[src/rtl/jtl_pulse_scheduler_pkg.sv]
// Shared types for the JTL pulse scheduler: FSM state encoding and the
// requester-index width helper.
package jtl_sched_pkg;

   typedef enum logic [1:0] {
      IDLE = 2'd0,
      FIRE = 2'd1,
      WAIT = 2'd2,
      HOLD = 2'd3
   } state_t;

   // Index width for n requesters; never narrower than one bit.
   function automatic int id_w(input int n);
      return (n > 1) ? $clog2(n) : 1;
   endfunction

endpackage

[src/rtl/jtl_pulse_scheduler_rr_arbiter.sv]
// Combinational round-robin pick: first asserted request at or after ptr,
// wrapping past the top index.
module rr_arbiter
   import jtl_sched_pkg::*;
#(
   parameter int N_REQ = 4,
   parameter int ID_W  = id_w(N_REQ)
) (
   input  logic [N_REQ-1:0] req,
   input  logic [ID_W-1:0]  ptr,
   output logic [N_REQ-1:0] gnt,
   output logic [ID_W-1:0]  idx,
   output logic             any
);

   logic [ID_W-1:0] cand;

   always_comb begin
      gnt  = '0;
      idx  = '0;
      any  = 1'b0;
      cand = '0;
      for (int i = 0; i < N_REQ; i++) begin
         cand = ID_W'((int'(ptr) + i) % N_REQ);
         if (!any && req[cand]) begin
            any       = 1'b1;
            gnt[cand] = 1'b1;
            idx       = cand;
         end
      end
   end

endmodule

[src/rtl/jtl_pulse_scheduler.sv]
// Time-shares one JTL delay line among N_REQ requesters: inject one pulse,
// time its return in clock cycles, then hold off before the next injection.
module jtl_pulse_scheduler
   import jtl_sched_pkg::*;
#(
   parameter  int N_REQ   = 4,
   parameter  int CNT_W   = 6,
   parameter  int TIMEOUT = 63,
   parameter  int HOLDOFF = 3,
   localparam int ID_W    = id_w(N_REQ)
) (
   input  logic              clk,
   input  logic              rst_n,
   input  logic [N_REQ-1:0]  req,
   output logic [N_REQ-1:0]  grant,
   output logic              jtl_in,
   input  logic              jtl_out,
   output logic              done,
   output logic [ID_W-1:0]   done_id,
   output logic [CNT_W-1:0]  delay_cnt,
   output logic              timeout,
   output logic              stray,
   output logic              busy
);

   localparam int HOLD_W = $clog2(HOLDOFF + 1);

   state_t            state, state_nxt;
   logic [ID_W-1:0]   ptr;
   logic [ID_W-1:0]   cur_id;
   logic [CNT_W-1:0]  cnt;
   logic [HOLD_W-1:0] hold_cnt;
   logic [N_REQ-1:0]  arb_gnt;
   logic [ID_W-1:0]   arb_idx;
   logic              arb_any;
   logic              hit;
   logic              expire;

   rr_arbiter #(
      .N_REQ (N_REQ),
      .ID_W  (ID_W)
   ) u_arb (
      .req (req),
      .ptr (ptr),
      .gnt (arb_gnt),
      .idx (arb_idx),
      .any (arb_any)
   );

   always_ff @(posedge clk) begin
      if (!rst_n) state <= IDLE;
      else        state <= state_nxt;
   end

   // A returning pulse beats the timeout when both land in the same cycle.
   always_comb begin
      state_nxt = state;
      hit       = 1'b0;
      expire    = 1'b0;
      case (state)
         IDLE: if (arb_any) state_nxt = FIRE;
         FIRE: state_nxt = WAIT;
         WAIT: begin
            if (jtl_out) begin
               hit       = 1'b1;
               state_nxt = HOLD;
            end else if (cnt == CNT_W'(TIMEOUT)) begin
               expire    = 1'b1;
               state_nxt = HOLD;
            end
         end
         HOLD: if (hold_cnt == HOLD_W'(HOLDOFF)) state_nxt = IDLE;
         default: state_nxt = IDLE;
      endcase
   end

   always_ff @(posedge clk) begin
      if (!rst_n) begin
         grant     <= '0;
         jtl_in    <= 1'b0;
         done      <= 1'b0;
         done_id   <= '0;
         delay_cnt <= '0;
         timeout   <= 1'b0;
         stray     <= 1'b0;
         ptr       <= '0;
         cur_id    <= '0;
         cnt       <= '0;
         hold_cnt  <= '0;
      end else begin
         grant  <= '0;
         jtl_in <= 1'b0;
         done   <= 1'b0;
         stray  <= jtl_out && (state != WAIT);
         if (state == IDLE && arb_any) begin
            grant  <= arb_gnt;
            jtl_in <= 1'b1;
            cur_id <= arb_idx;
         end
         if (state == FIRE) begin
            cnt <= CNT_W'(1);
            ptr <= (cur_id == ID_W'(N_REQ - 1)) ? '0 : cur_id + ID_W'(1);
         end
         if (state == WAIT && !hit && !expire) cnt <= cnt + CNT_W'(1);
         if (hit || expire) begin
            done      <= 1'b1;
            done_id   <= cur_id;
            delay_cnt <= hit ? cnt : CNT_W'(TIMEOUT);
            timeout   <= expire;
            hold_cnt  <= HOLD_W'(1);
         end
         if (state == HOLD) hold_cnt <= hold_cnt + HOLD_W'(1);
      end
   end

   assign busy = (state != IDLE);

endmodule

[config.mk]
export PLATFORM = ihp-sg13g2
export DESIGN_NAME = jtl_pulse_scheduler
export DESIGN_NICKNAME = d
export VERILOG_FILES = /design/src/rtl/jtl_pulse_scheduler_pkg.sv /design/src/rtl/jtl_pulse_scheduler_rr_arbiter.sv /design/src/rtl/jtl_pulse_scheduler.sv
export SDC_FILE = /design/constraint.sdc
export NUM_CORES = 1
export LEC_CHECK = 0
export ABC_AREA = 1
export BUFFER_PORTS_ARGS = -buffer_cell sg13g2_buf_4
export CAP_MARGIN = 20
export CORE_MARGIN = 20
export CORE_UTILIZATION = 50
export CTS_BUF_LIST = sg13g2_buf_4 sg13g2_buf_8
export DETAILED_ROUTE_END_ITERATION = 6
export PLACE_DENSITY = 0.83
export SYNTH_ARGS = -nofsm -noshare
export SYNTH_HDL_FRONTEND = slang
export SYNTH_SLANG_ARGS = --single-unit
[constraint.sdc]
create_clock -name clk -period 1.4 [get_ports clk]
set_clock_uncertainty 0.2 [all_clocks]
set_input_delay 0.07 -clock clk [delete_from_list [all_inputs] [get_ports clk]]
set_output_delay 0.07 -clock clk [all_outputs]
set_load 0.005 [all_outputs]
---- After elaboration in Yosys (flattened, before gate mapping) ----
Cells that the tools add are included.
word-level totals
  bits in registers ....................... 30
  input bits .............................. 7
  output and inout port bits .............. 17
  word-level logic and storage cells ...... 108
cells by class
  add/sub/neg operators ................... 6
  magnitude comparators ................... 8
  equal/unequal tests ..................... 10
  multiplexer cells ....................... 46
  bitwise operators ....................... 3
  reduce and logical (&&, ||, !) cells .... 23
operator list
  cell                                                        number
  two-way mux 2 bit                                           11
  two-way mux 1 bit                                           19
  two-way mux 6 bit                                           3
  two-way mux 4 bit                                           4
  less-than comparator 2 x 3 -> 1 bit, second input constant  4
  OR 4 bit                                                    3
  logical AND 1 bit                                           11
  binary-select mux 1 bit (select 2 bit)                      4
  demux 1 bit (select 2 bit)                                  4
  == test 2 bit, second input constant                        4
  >= comparator 2 x 1 -> 1 bit, second input constant         4
  one-hot mux 2 bit (4 select lines)                          1
  adder 2 x 1 -> 2 bit, second input constant                 3
  adder 6 x 1 -> 6 bit, second input constant                 1
  == test 6 bit, second input constant                        1
  != test 2 bit, second input constant                        3
  nonzero test 2 bit                                          3
  zero test 1 bit                                             5
  adder 2 bit, second input constant                          2
  != test 3 bit, second input constant                        1
  AND reduction 3 bit                                         1
  == test 2 x 1 -> 1 bit, second input constant               1
  zero test 2 bit                                             1
  AND reduction 2 bit                                         1
  logical OR 1 bit                                            1

---- Longest topological paths before layout ----
Gate-level depths: netlist (run 1).
  depth after elaboration ................. 14
  depth in mapped cells ................... 12
  depth with buffers taken out ............ 11

---- Cells and area by module ----
Synthesis (run 1) repeated with hierarchy kept, for this count alone.
unflattened totals
  cells, all modules ...................... 235
  area, all modules ....................... 3343.9 sq um
modules (own cells, without submodules)
  module               times used  cells each  area each (sq um)  sequential area each (sq um)
  jtl_pulse_scheduler  1           145         2462.1             1469.7
  rr_arbiter           1           90          881.8              0.0

---- Worst setup path after synthesis (run 1) ----
OpenSTA, ideal clock, no wires.
  path kind ............................... register -> register
  from .................................... reg ptr[0]
  to ...................................... reg cur_id[0]
  setup time .............................. 124 ps
  arrival time ............................ 854 ps
  data required time ...................... 1076 ps
  path slack .............................. 222 ps
  cell stages (with the launch flop) ...... 11
  buffers on the path ..................... 2
  clock period less this slack ............ 1178 ps
  cells stage by stage .................... dfrbpq_1 buf_16 buf_8 nand2_1 o21ai_1 nor2_1 inv_1 nand3_1 nand2_1 nand2_1 a21oi_1
on the way
  longest elaborated chain between the ends .. 13
  elaborated cells on any way between the ends .. 26
  classes of those cells .................. 3 x add/sub; 16 x mux; 7 x reduce/logical
RTL lines
  item                                                                           line                        source
  from (decl)                                                                    jtl_pulse_scheduler.sv:29   logic [ID_W-1:0] ptr;
  from (signal assigned)                                                         jtl_pulse_scheduler.sv:102  ptr <= (cur_id == ID_W'(N_REQ - 1)) ? '0 : cur_id + ID_W'(1);
  parallel branches: the longest is 13 deep, another holds adder 2 x 1 -> 2 bit  n/a
  to (signal assigned)                                                           jtl_pulse_scheduler.sv:98   cur_id <= arb_idx;
  to (decl)                                                                      jtl_pulse_scheduler.sv:30   logic [ID_W-1:0] cur_id;
Several ways; the timed one is not identified. The select of a mux whose other input is x is not followed.
A chain may end at the register's enable or synchronous reset.

---- Worst setup path in the final report (run 1) ----
  from .................................... reg ptr[0]
  to ...................................... reg grant[3]
on the way
  longest elaborated chain between the ends .. 14
  elaborated cells on any way between the ends .. 50
  classes of those cells .................. 3 x add/sub; 8 x order compare; 24 x mux; 3 x bitwise; 12 x reduce/logical
RTL lines
  item                                                                                          line                       source
  parallel branches: the longest is 14 deep, another holds less-than comparator 2 x 3 -> 1 bit  n/a
  to (signal assigned)                                                                          jtl_pulse_scheduler.sv:96  grant <= arb_gnt;
  to (decl)                                                                                     jtl_pulse_scheduler.sv:15  output logic [N_REQ-1:0] grant,
Several ways; the timed one is not identified. The select of a mux whose other input is x is not followed.

==> results.md, run 1 <==
* Chip height at 120 µm
* Via count at 1566
* Wire per inst at 17.0 µm
* Part of the Yosys area used for sequential elements at 46.3%
* Avg Synthesized Cell Area at around 14 µm²
* Initial DRC Count at 32
* Max-fanout violation count at 0
* Die ar. at approximately 14000 µm²
* Power Density at 572 nW/µm²
* Hold path cells at 7
* Count of final setup violators at 0
* Startpoint Class: flip-flop
* Final net count at 309
* Post-route ant nets at 0
* Yosys reg bits at 30
* First-pass GRT wire length at 8580 µm
* Worst-path clk slew at 40 ps
* DR vias/cell at 5.19
* Largest stage delay, worst path at 200 ps
* Core area at 5990 µm²
* Worst-margin pin slew at 189 ps
* LEAKAGE at 147 nW
* Initial antenna violation count at 0
* Area after DPL at around 3700 µm²
* Fin crit share at 93.4%
* FMAX at 764 MHz
* CTS tree: built
* CP max stage cell: dfrbpq_2
* Worst vdd ir at about 9.9 mV
* Cell Chain, Critical Path: buf_8 -> buf_2 -> nand2_1 -> nand2_1 -> inv_1 -> nor2_2 -> inv_1 -> nand3_1 -> buf_4 -> nor2b_1 -> nor3_1 -> nor2b_1
* Final hold viol count at 0
* Final instance area at roughly 4000 µm²
* First drt pass iteration count at 4
* R2R depth at 12
* Unrepaired setup endpoints after global routing: no
* Die Width at ~120 µm
* Wirelength, routed at 5140 µm
* Worst hold path type: primary input to flip-flop
* Tap Cells at 0
* Residual DRC at 0
* Clk Latency, worst-skew pair at between 200 and 250 ps
* Yosys cell types at 27
* Final setup TNS at 0 ps
* # rows at 20
* Outcome: completed
* Total track usage at 5.41%
* WHS at 47.4 ps
* Critical Path AT at roughly 1200 ps
* # H-tree levels at 3
* Vias in the first global route at about 1600
* Final Wtd Congestion at 0.465
* Max-slew headroom at 92.4%
* Hold-critical path endpoint: grant[2]
* Minimum clock period at 1310 ps
* Max-cap violations at 0
* I/O Pins at 24
* Final Slew Violations at 0
* Synthesized cell area at 3170 µm²
* Flop-to-flop setup slack at 90 ps
* RR Endpoint: grant[3]
* PortBufs at 23
* Clock Sink Count at 30
* CTS root buf: buf_4
* Crit path kind: flip-flop to flip-flop
* DP HPWL at 4120 µm
* Initial Utilization at 53.0%
* Share of layout cells above drive strength 1 at 21.2%
* Critical Path End Type: flip-flop
* Power consumption at 2.28 mW
* Area Overhead vs Synth at 25.6%
* Syn Inst Count at 226
* Required time worst endpoint at 1300 ps
* Synthesis Warnings at 1
* ANT cells at 0
* Largest net degree at the start of global routing at 9
* Critical-path maximum fanout at 8
* R2R Path Start: ptr[0]
* Hold_sp: req[2]
* Grt ovf at 0
* Clock Path Buffers at 2
* CTS buffer count at 9
==> state kept, by name, indices dropped and copies added, names as in the netlist <==
name and flops:
state 2, done 1, ptr 2, stray 1
grant 4, hold_cnt 2, cur_id 2, done_id 2
jtl_in 1, cnt 6, delay_cnt 6, timeout 1
==> worst max-delay path, delay by kind of cell (launching register included) <==
kind | cells | cell delay [ps]
buffers and inverters | 5 | 360
and+or+nand+nor | 7 | 420
DFF | 1 | 200
==> cell usage after synthesis (all sizes together) <==
library cell / number / area [µm²]
nand4: 2 / 21.8
o21ai: 17 / 154
or2: 1 / 10.9
nor2: 20 / 163
nor3: 11 / 107
xnor2: 3 / 43.5
dfrbpq: 30 / 1470
a21oi: 24 / 223
nand2b: 6 / 54.4
nand2: 51 / 396
tiehi: 1 / 7.26
nand3: 10 / 90.7
nor2b: 10 / 94.3
inv: 32 / 198
and2: 1 / 9.07
xor2: 1 / 14.5
buf: 6 / 116
==> metrics by stage <==
stage | util (%) | std cells | setup WS [ps]
3_3_place_gp | 62.4 | 286 | 54.1
4_1_cts | 65.6 | 300 | 11.8
3_5_place_dp | 62.4 | 286 | 29.1
6_report | 66.6 | 302 | 91.8
2_1_floorplan | - | 255 | 222
5_1_grt | 66.6 | 302 | 1.37
==> what timing repair did <==
action,in CTS,in global routing
hold buffers,3,0
setup buffers,0,2
endpoints found under the setup margin,0,6
gates resized for setup,0,10
endpoints found under the hold margin,17,0
==> layout make-up <==
class | instances | area (µm²)
clock buffers | 9 | 131
clock inverters | 2 | 10.9
fillers | 319 | 2000
inverters | 32 | 198
multi-input cells | 157 | 1400
flip-flops and latches | 30 | 1470
tie cells | 30 | 218
repair buffers | 42 | 555
==> per-layer routing <==
metal	track usage, %	wire length [µm]	up-vias
Metal5	0	0	-
Metal4	0	149	0
Metal1	-	-	864
Metal2	14.6	2780	667
Metal3	7.92	2210	35
==> layout by cell type (no fill, tap or decap), drive strengths merged <==
cell and instances:
buf 48, dlygate4sd3 3, tiehi 30, o21ai 17
dfrbpq 30, nand2 51, inv 34, a21oi 24
nand4 2, and2 1, nor2b 10, nor2 20
xnor2 3, nor3 11, or2 1, nand2b 6
xor2 1, nand3 10
==> power breakdown <==
group	switching, mW	total, mW	internal, mW
logic	0.283	0.523	0.239
clock network	0.196	0.435	0.239
registers	0.0422	1.32	1.28
==> how the worst max path moves through the flow <==
stage | cells after the start | start | end | slack, ps
after global routing | 11 | ptr[0] | grant[1] | 1
after detailed placement | 9 | ptr[0] | grant[1] | 30
after floorplan | 10 | ptr[0] | cur_id[0] | 220
after CTS | 9 | ptr[0] | grant[1] | 10
final | 12 | ptr[0] | grant[3] | 90
after global placement | 11 | ptr[0] | grant[1] | 50
==> cell families after synthesis <==
logic type             synth area share [%]
AO/OA/AOI/OAI                          11.9
XOR/XNOR                               1.83
buffers and inverters                  9.89
flip-flops                             46.3
other                                 0.229
AND/OR/NAND/NOR                        29.8
Note: power is estimated with default switching activity, not from simulation.
==> run 2: changes to the inputs <==
Settings changed: CAP_MARGIN 20 to default, RECOVER_POWER from default to 25.
==> results.md, run 2 (same netlist as run 1, synthesis figures left out) <==
* Outcome: completed
* Unrepaired setup endpoints after global routing: no
* First-pass GRT wire length at 8580 µm
* PortBufs at 23
* Max-fanout violation count at 0
* First drt pass iteration count at 4
* Clock Sink Count at 30
* Required time worst endpoint at 1300 ps
* Vias in the first global route at 1556
* Worst-path clk slew at 40 ps
* Final setup TNS at 0 ps
* ANT cells at 0
* Wire per inst at between 15 and 20 µm
* Wirelength, routed at 5160 µm
* Fillers at 319
* Metal3 wire len at 2200 µm
* Area Overhead vs Synth at 25.6%
* DR vias/cell at 5.16
* Minimum clock period at 1310 ps
* Count of final setup violators at 0
* FMAX at around 760 MHz
* Worst vdd ir at 9.92 mV
* Final Slew Violations at 0
* DP HPWL at 4120 µm
* Final net count at around 300
* Most common cell after layout, fill and taps aside: nand2_1
* CTS tree: built
* Share of layout cells above drive strength 1 at 17.5%
* Total track usage at 5.41%
* # rows at 20
* Largest net degree at the start of global routing at 9
* I/O Pins at 24
* Final hold viol count at 0
* Most frequent cells in the layout: nand2_1, inv_1, tiehi, dfrbpq_1, buf_4
* Chip height at 120 µm
* WL Metal4 at 144 µm
* Power Density at 570 nW/µm²
* Final Wtd Congestion at 0.465
* Residual DRC at 0
* Dpl ws at between 20 and 30 ps
* Via count at 1557
* Final instance area at around 4000 µm²
* # H-tree levels at 3
* Power consumption at 2.27 mW
* Die Width at 120 µm
* Layout Utilization at between 60% and 70%
* Critical Path End Type: flip-flop
* Largest registers: cnt x6, delay_cnt x6, grant x4
* Fin crit share at between 90% and 100%
* Core area at 5990 µm²
* Initial Utilization at a little over half
* Clk Latency, worst-skew pair at 210 ps
* Grt ovf at 0
* Area after DPL at approximately 3700 µm²
* CTS root buf: buf_4
* Startpoint Class: flip-flop
* Inst Count DP at 286
* Setup ws final at ~90 ps
* Tap Cells at 0
* LEAKAGE at roughly 150 nW
* Worst-margin pin slew at 189 ps
* Initial antenna violation count at 0
* CTS buffer count at 9
* Fin cells at 302
* Crit path kind: flip-flop to flip-flop
* Clock Path Buffers at 2
* Post-route ant nets at 0
* Critical Path AT at 1210 ps
* Critical-path maximum fanout at 8
* Max-slew headroom at 92.4%
* Initial DRC Count at 28
* Die ar. at 14300 µm²
* WHS at approximately 46 ps
* Worst hold path type: primary input to flip-flop
* Max-cap violations at 0
* Metal2 Routed Length at 2810 µm
run 2: cell types whose count changed in the layout (fill, tap and decap cells not counted):
cell           change
buf_4             -11
dlygate4sd2_1     +11
run 2: path summary, 6_finish.rpt:
check / startpoint / endpoint / slack [ps] / depth (start not counted)
worst min register to register: delay_cnt[0] / delay_cnt[0] / 90 / 2
worst min-delay path: req[2] / grant[2] / 50 / 7
worst max-delay path: ptr[0] / grant[3] / 90 / 12
worst max register to register: ptr[0] / grant[3] / 90 / 12
run 2: worst max-delay path: stages, from the launching register on:
cell and delay (ps):
dfrbpq_2 200, buf_8 90, buf_2 80, nand2_1 50, nand2_1 60, inv_1 50, nor2_2 70, inv_1 40
nand3_1 40, buf_4 100, nor2b_1 40, nor3_1 110, nor2b_1 50
run 2: layer usage:
layer   vias up  track usage, %  part of all wire [%]
Metal5        -               0                     0
Metal4        0               0                   2.8
Metal3       25            7.92                    43
Metal2      668            14.6                    54
Metal1      864               -                     -
run 2: layout make-up:
| class | count | area (µm²) | share of cell area [%] |
|---|---|---|---|
| clock buffer | 9 | 131 | 3.28 |
| clock inverter | 2 | 10.9 | 0.273 |
| inverter | 32 | 198 | 4.96 |
| multi-input combinational | 157 | 1400 | 35.1 |
| sequential | 30 | 1470 | 37.0 |
| tie | 30 | 218 | 5.46 |
| timing repair buffer | 42 | 555 | 13.9 |
run 2: repair_timing:
action                                 in CTS  in global routing
endpoints found under the hold margin      17                  0
setup buffers                               0                  2
resized for setup                           0                 10
hold buffers                                3                  0
setup endpoints to repair                   0                  6
run 2: where the power goes:
| group | total (mW) | switching [mW] | internal [mW] |
|---|---|---|---|
| combinational | 0.518 | 0.284 | 0.234 |
| sequential | 1.32 | 0.0393 | 1.28 |
| clock | 0.435 | 0.196 | 0.239 |
==> run 3: changes to the inputs <==
Settings changed: ABC_AREA 1 to 0.
==> results.md, run 3 <==
* CTS Hold Bufs at 6
* Yosys cell types at 29
* First drt pass iteration count at 4
* Fin crit share at 87.8%
* R2R depth at 4
* Tap Cells at 0
* WHS at approximately 85 ps
* CP Depth at 6
* Count of final setup violators at 0
* Buf/Inv on CP at 2
* Unrepaired setup endpoints after global routing: no
* Synthesis Warnings at 1
* Hold-critical path endpoint: delay_cnt[0]
* Crit path kind: primary input to flip-flop
* Metal3 wire len at 2230 µm
* CTS root buf: buf_4
* Critical-path maximum fanout at 8
* Die Width at 116 µm
* Max-slew headroom at 91.9%
* Cell Chain, Critical Path: dlygate4sd3_1 -> buf_4 -> nor4_1 -> or2_1 -> or4_1 -> a21oi_1
* CTS tree: built
* First-pass GRT wire length at 8780 µm
* Core area at 5450 µm²
* Part of the Yosys area used for sequential elements at 50.3%
* Mux cell area share after synthesis at 2.48%
* Synth Flop Type: dfrbpq_1
* Initial DRC Count at 96
* Compound-Gate Fraction of Synth Area at about 17%
* Clock Sink Count at 30
* Worst vdd ir at 3.33 mV
* # resized after CTS at 0
* Largest registers: cnt x6, delay_cnt x6, grant x4
* Initial antenna violation count at 0
* Minimum clock period at 1230 ps
* I/O Pins at 24
* Total track usage at 5.72%
* Worst hold path type: flip-flop to flip-flop
* R2R Path Start: state[1]
* Flop-to-flop setup slack at 170 ps
* CTS buffer count at 9
* Syn Inst Count at 189
* Worst-path clk slew at around 40 ps
* WL Metal4 at 79 µm
* Clock Path Buffers at 2
* Clk Latency, worst-skew pair at 220 ps
* Grt ovf at 0
* Critical Path End Type: flip-flop
* Startpoint Class: primary input
* CP max stage cell: dlygate4sd3_1
* Via count at 1457
* Largest family of logic cells by synthesized area: simple AND/OR/NAND/NOR gates
* Final Wtd Congestion at about 0.51
* Die ar. at ~14000 µm²
* LEAKAGE at 122 nW
* Most frequent cells in the layout: dfrbpq_1, tiehi, o21ai_1, a21oi_1, buf_4
* Layout Utilization at 69.1%
* Final net count at 273
* Fillers at 280
* CP top delay family: simple AND/OR/NAND/NOR gates
* Synth top area share at 50.3%
* Final Slew Violations at 0
* Metal2 Routed Length at 2910 µm
* Chip height at about 120 µm
* # rows at 19
* # H-tree levels at 3
* Simple-gate share of the synthesized area at 23.1%
* DP HPWL at 4020 µm
* Initial Utilization at a little over half
* Power consumption at 1.94 mW
* Top post-synthesis cells by count: dfrbpq_1, o21ai_1, a21oi_1, nand2_1, nor2_1
* Worst-margin pin slew at 202 ps
* Yosys top cell by area: dfrbpq_1
* ANT cells at 0
* Share of layout cells above drive strength 1 at around 8.6%
* Largest stage delay, worst path at 360 ps
* Final hold viol count at 0
* Wirelength, routed at between 5000 and 6000 µm
* Wire per inst at 19.6 µm
* Final setup TNS at 0 ps
* Top post-synthesis cells by area: dfrbpq_1, o21ai_1, a21oi_1
* Most common cell in the synthesized netlist: dfrbpq_1
* RR Endpoint: delay_cnt[3]
* Post-route ant nets at 0
* Synthesized cell area at 2920 µm²
* Largest net degree at the start of global routing at 9
* Required time worst endpoint at around 1300 ps
* DR vias/cell at 5.48
* PortBufs at 23
* FMAX at just over 800 MHz
* Critical Path AT at 1120 ps
* Outcome: completed
* Post-CTS Setup Repair Bufs at 0
* Area Overhead vs Synth at 28.8%
* Vias in the first global route at 1464
* Max-fanout violation count at 0
* Max-cap violations at 0
* Hold_sp: delay_cnt[0]
* Yosys reg bits at 30
* Xor and xnor area share after synthesis at 1.99%
* Hold path cells at 2
* Power Density at 516 nW/µm²
* Avg Synthesized Cell Area at 15.5 µm²
* Residual DRC at 0
==> run 3: stage by stage <==
stage                     instances  area, µm²  setup WS (ps)
after detailed placement        249       3520            198
after CTS                       266       3760            182
after floorplan                 218       3130            143
after global routing            266       3760           92.4
after global placement          249       3520            220
final                           266       3760            170
==> run 3: layout make-up <==
cell class | count | area, µm² | area share, %
sequential | 30 | 1470 | 39.1
multi-input combinational | 135 | 1300 | 34.6
timing repair buffer | 46 | 555 | 14.8
tie | 30 | 218 | 5.79
clock buffer | 9 | 131 | 3.47
inverter | 14 | 76.2 | 2.03
clock inverter | 2 | 10.9 | 0.289
==> run 3: how the worst max path moves through the flow <==
stage	start	to	slack, ps
3_3_place_gp	state[1]	delay_cnt[3]	220
2_1_floorplan	cnt[1]	done_id[0]	140
3_5_place_dp	state[1]	delay_cnt[3]	200
4_1_cts	cnt[3]	delay_cnt[3]	180
6_report	req[3]	cur_id[0]	170
5_1_grt	state[1]	delay_cnt[3]	90
==> run 3: worst register-to-register path: stages (launching register included) <==
cell and delay, ps:
dfrbpq_1 220, nor2b_2 230, nand2_1 240, o21ai_1 160
a21oi_1 60
==> run 3: where the power goes <==
group	internal [mW]	total (mW)	switching [mW]
sequential	1.23	1.25	0.0245
combinational	0.116	0.248	0.132
clock	0.239	0.442	0.203
==> run 3: layer usage <==
layer,global-route usage [%],up-vias,part of all wire [%]
Metal3,8.39,29,43
Metal1,-,788,-
Metal4,0,0,1.5
Metal2,15.4,640,56
Metal5,0,-,0
==> run 3: logic make-up (layout without fill, tap and decap cells) <==
kind of cell	Yosys count	count (layout)
buffers and inverters	23	71
XOR/XNOR	4	4
AO/OA/AOI/OAI	52	52
other	1	30
flip-flops	30	30
multiplexers	4	4
AND/OR/NAND/NOR	75	75
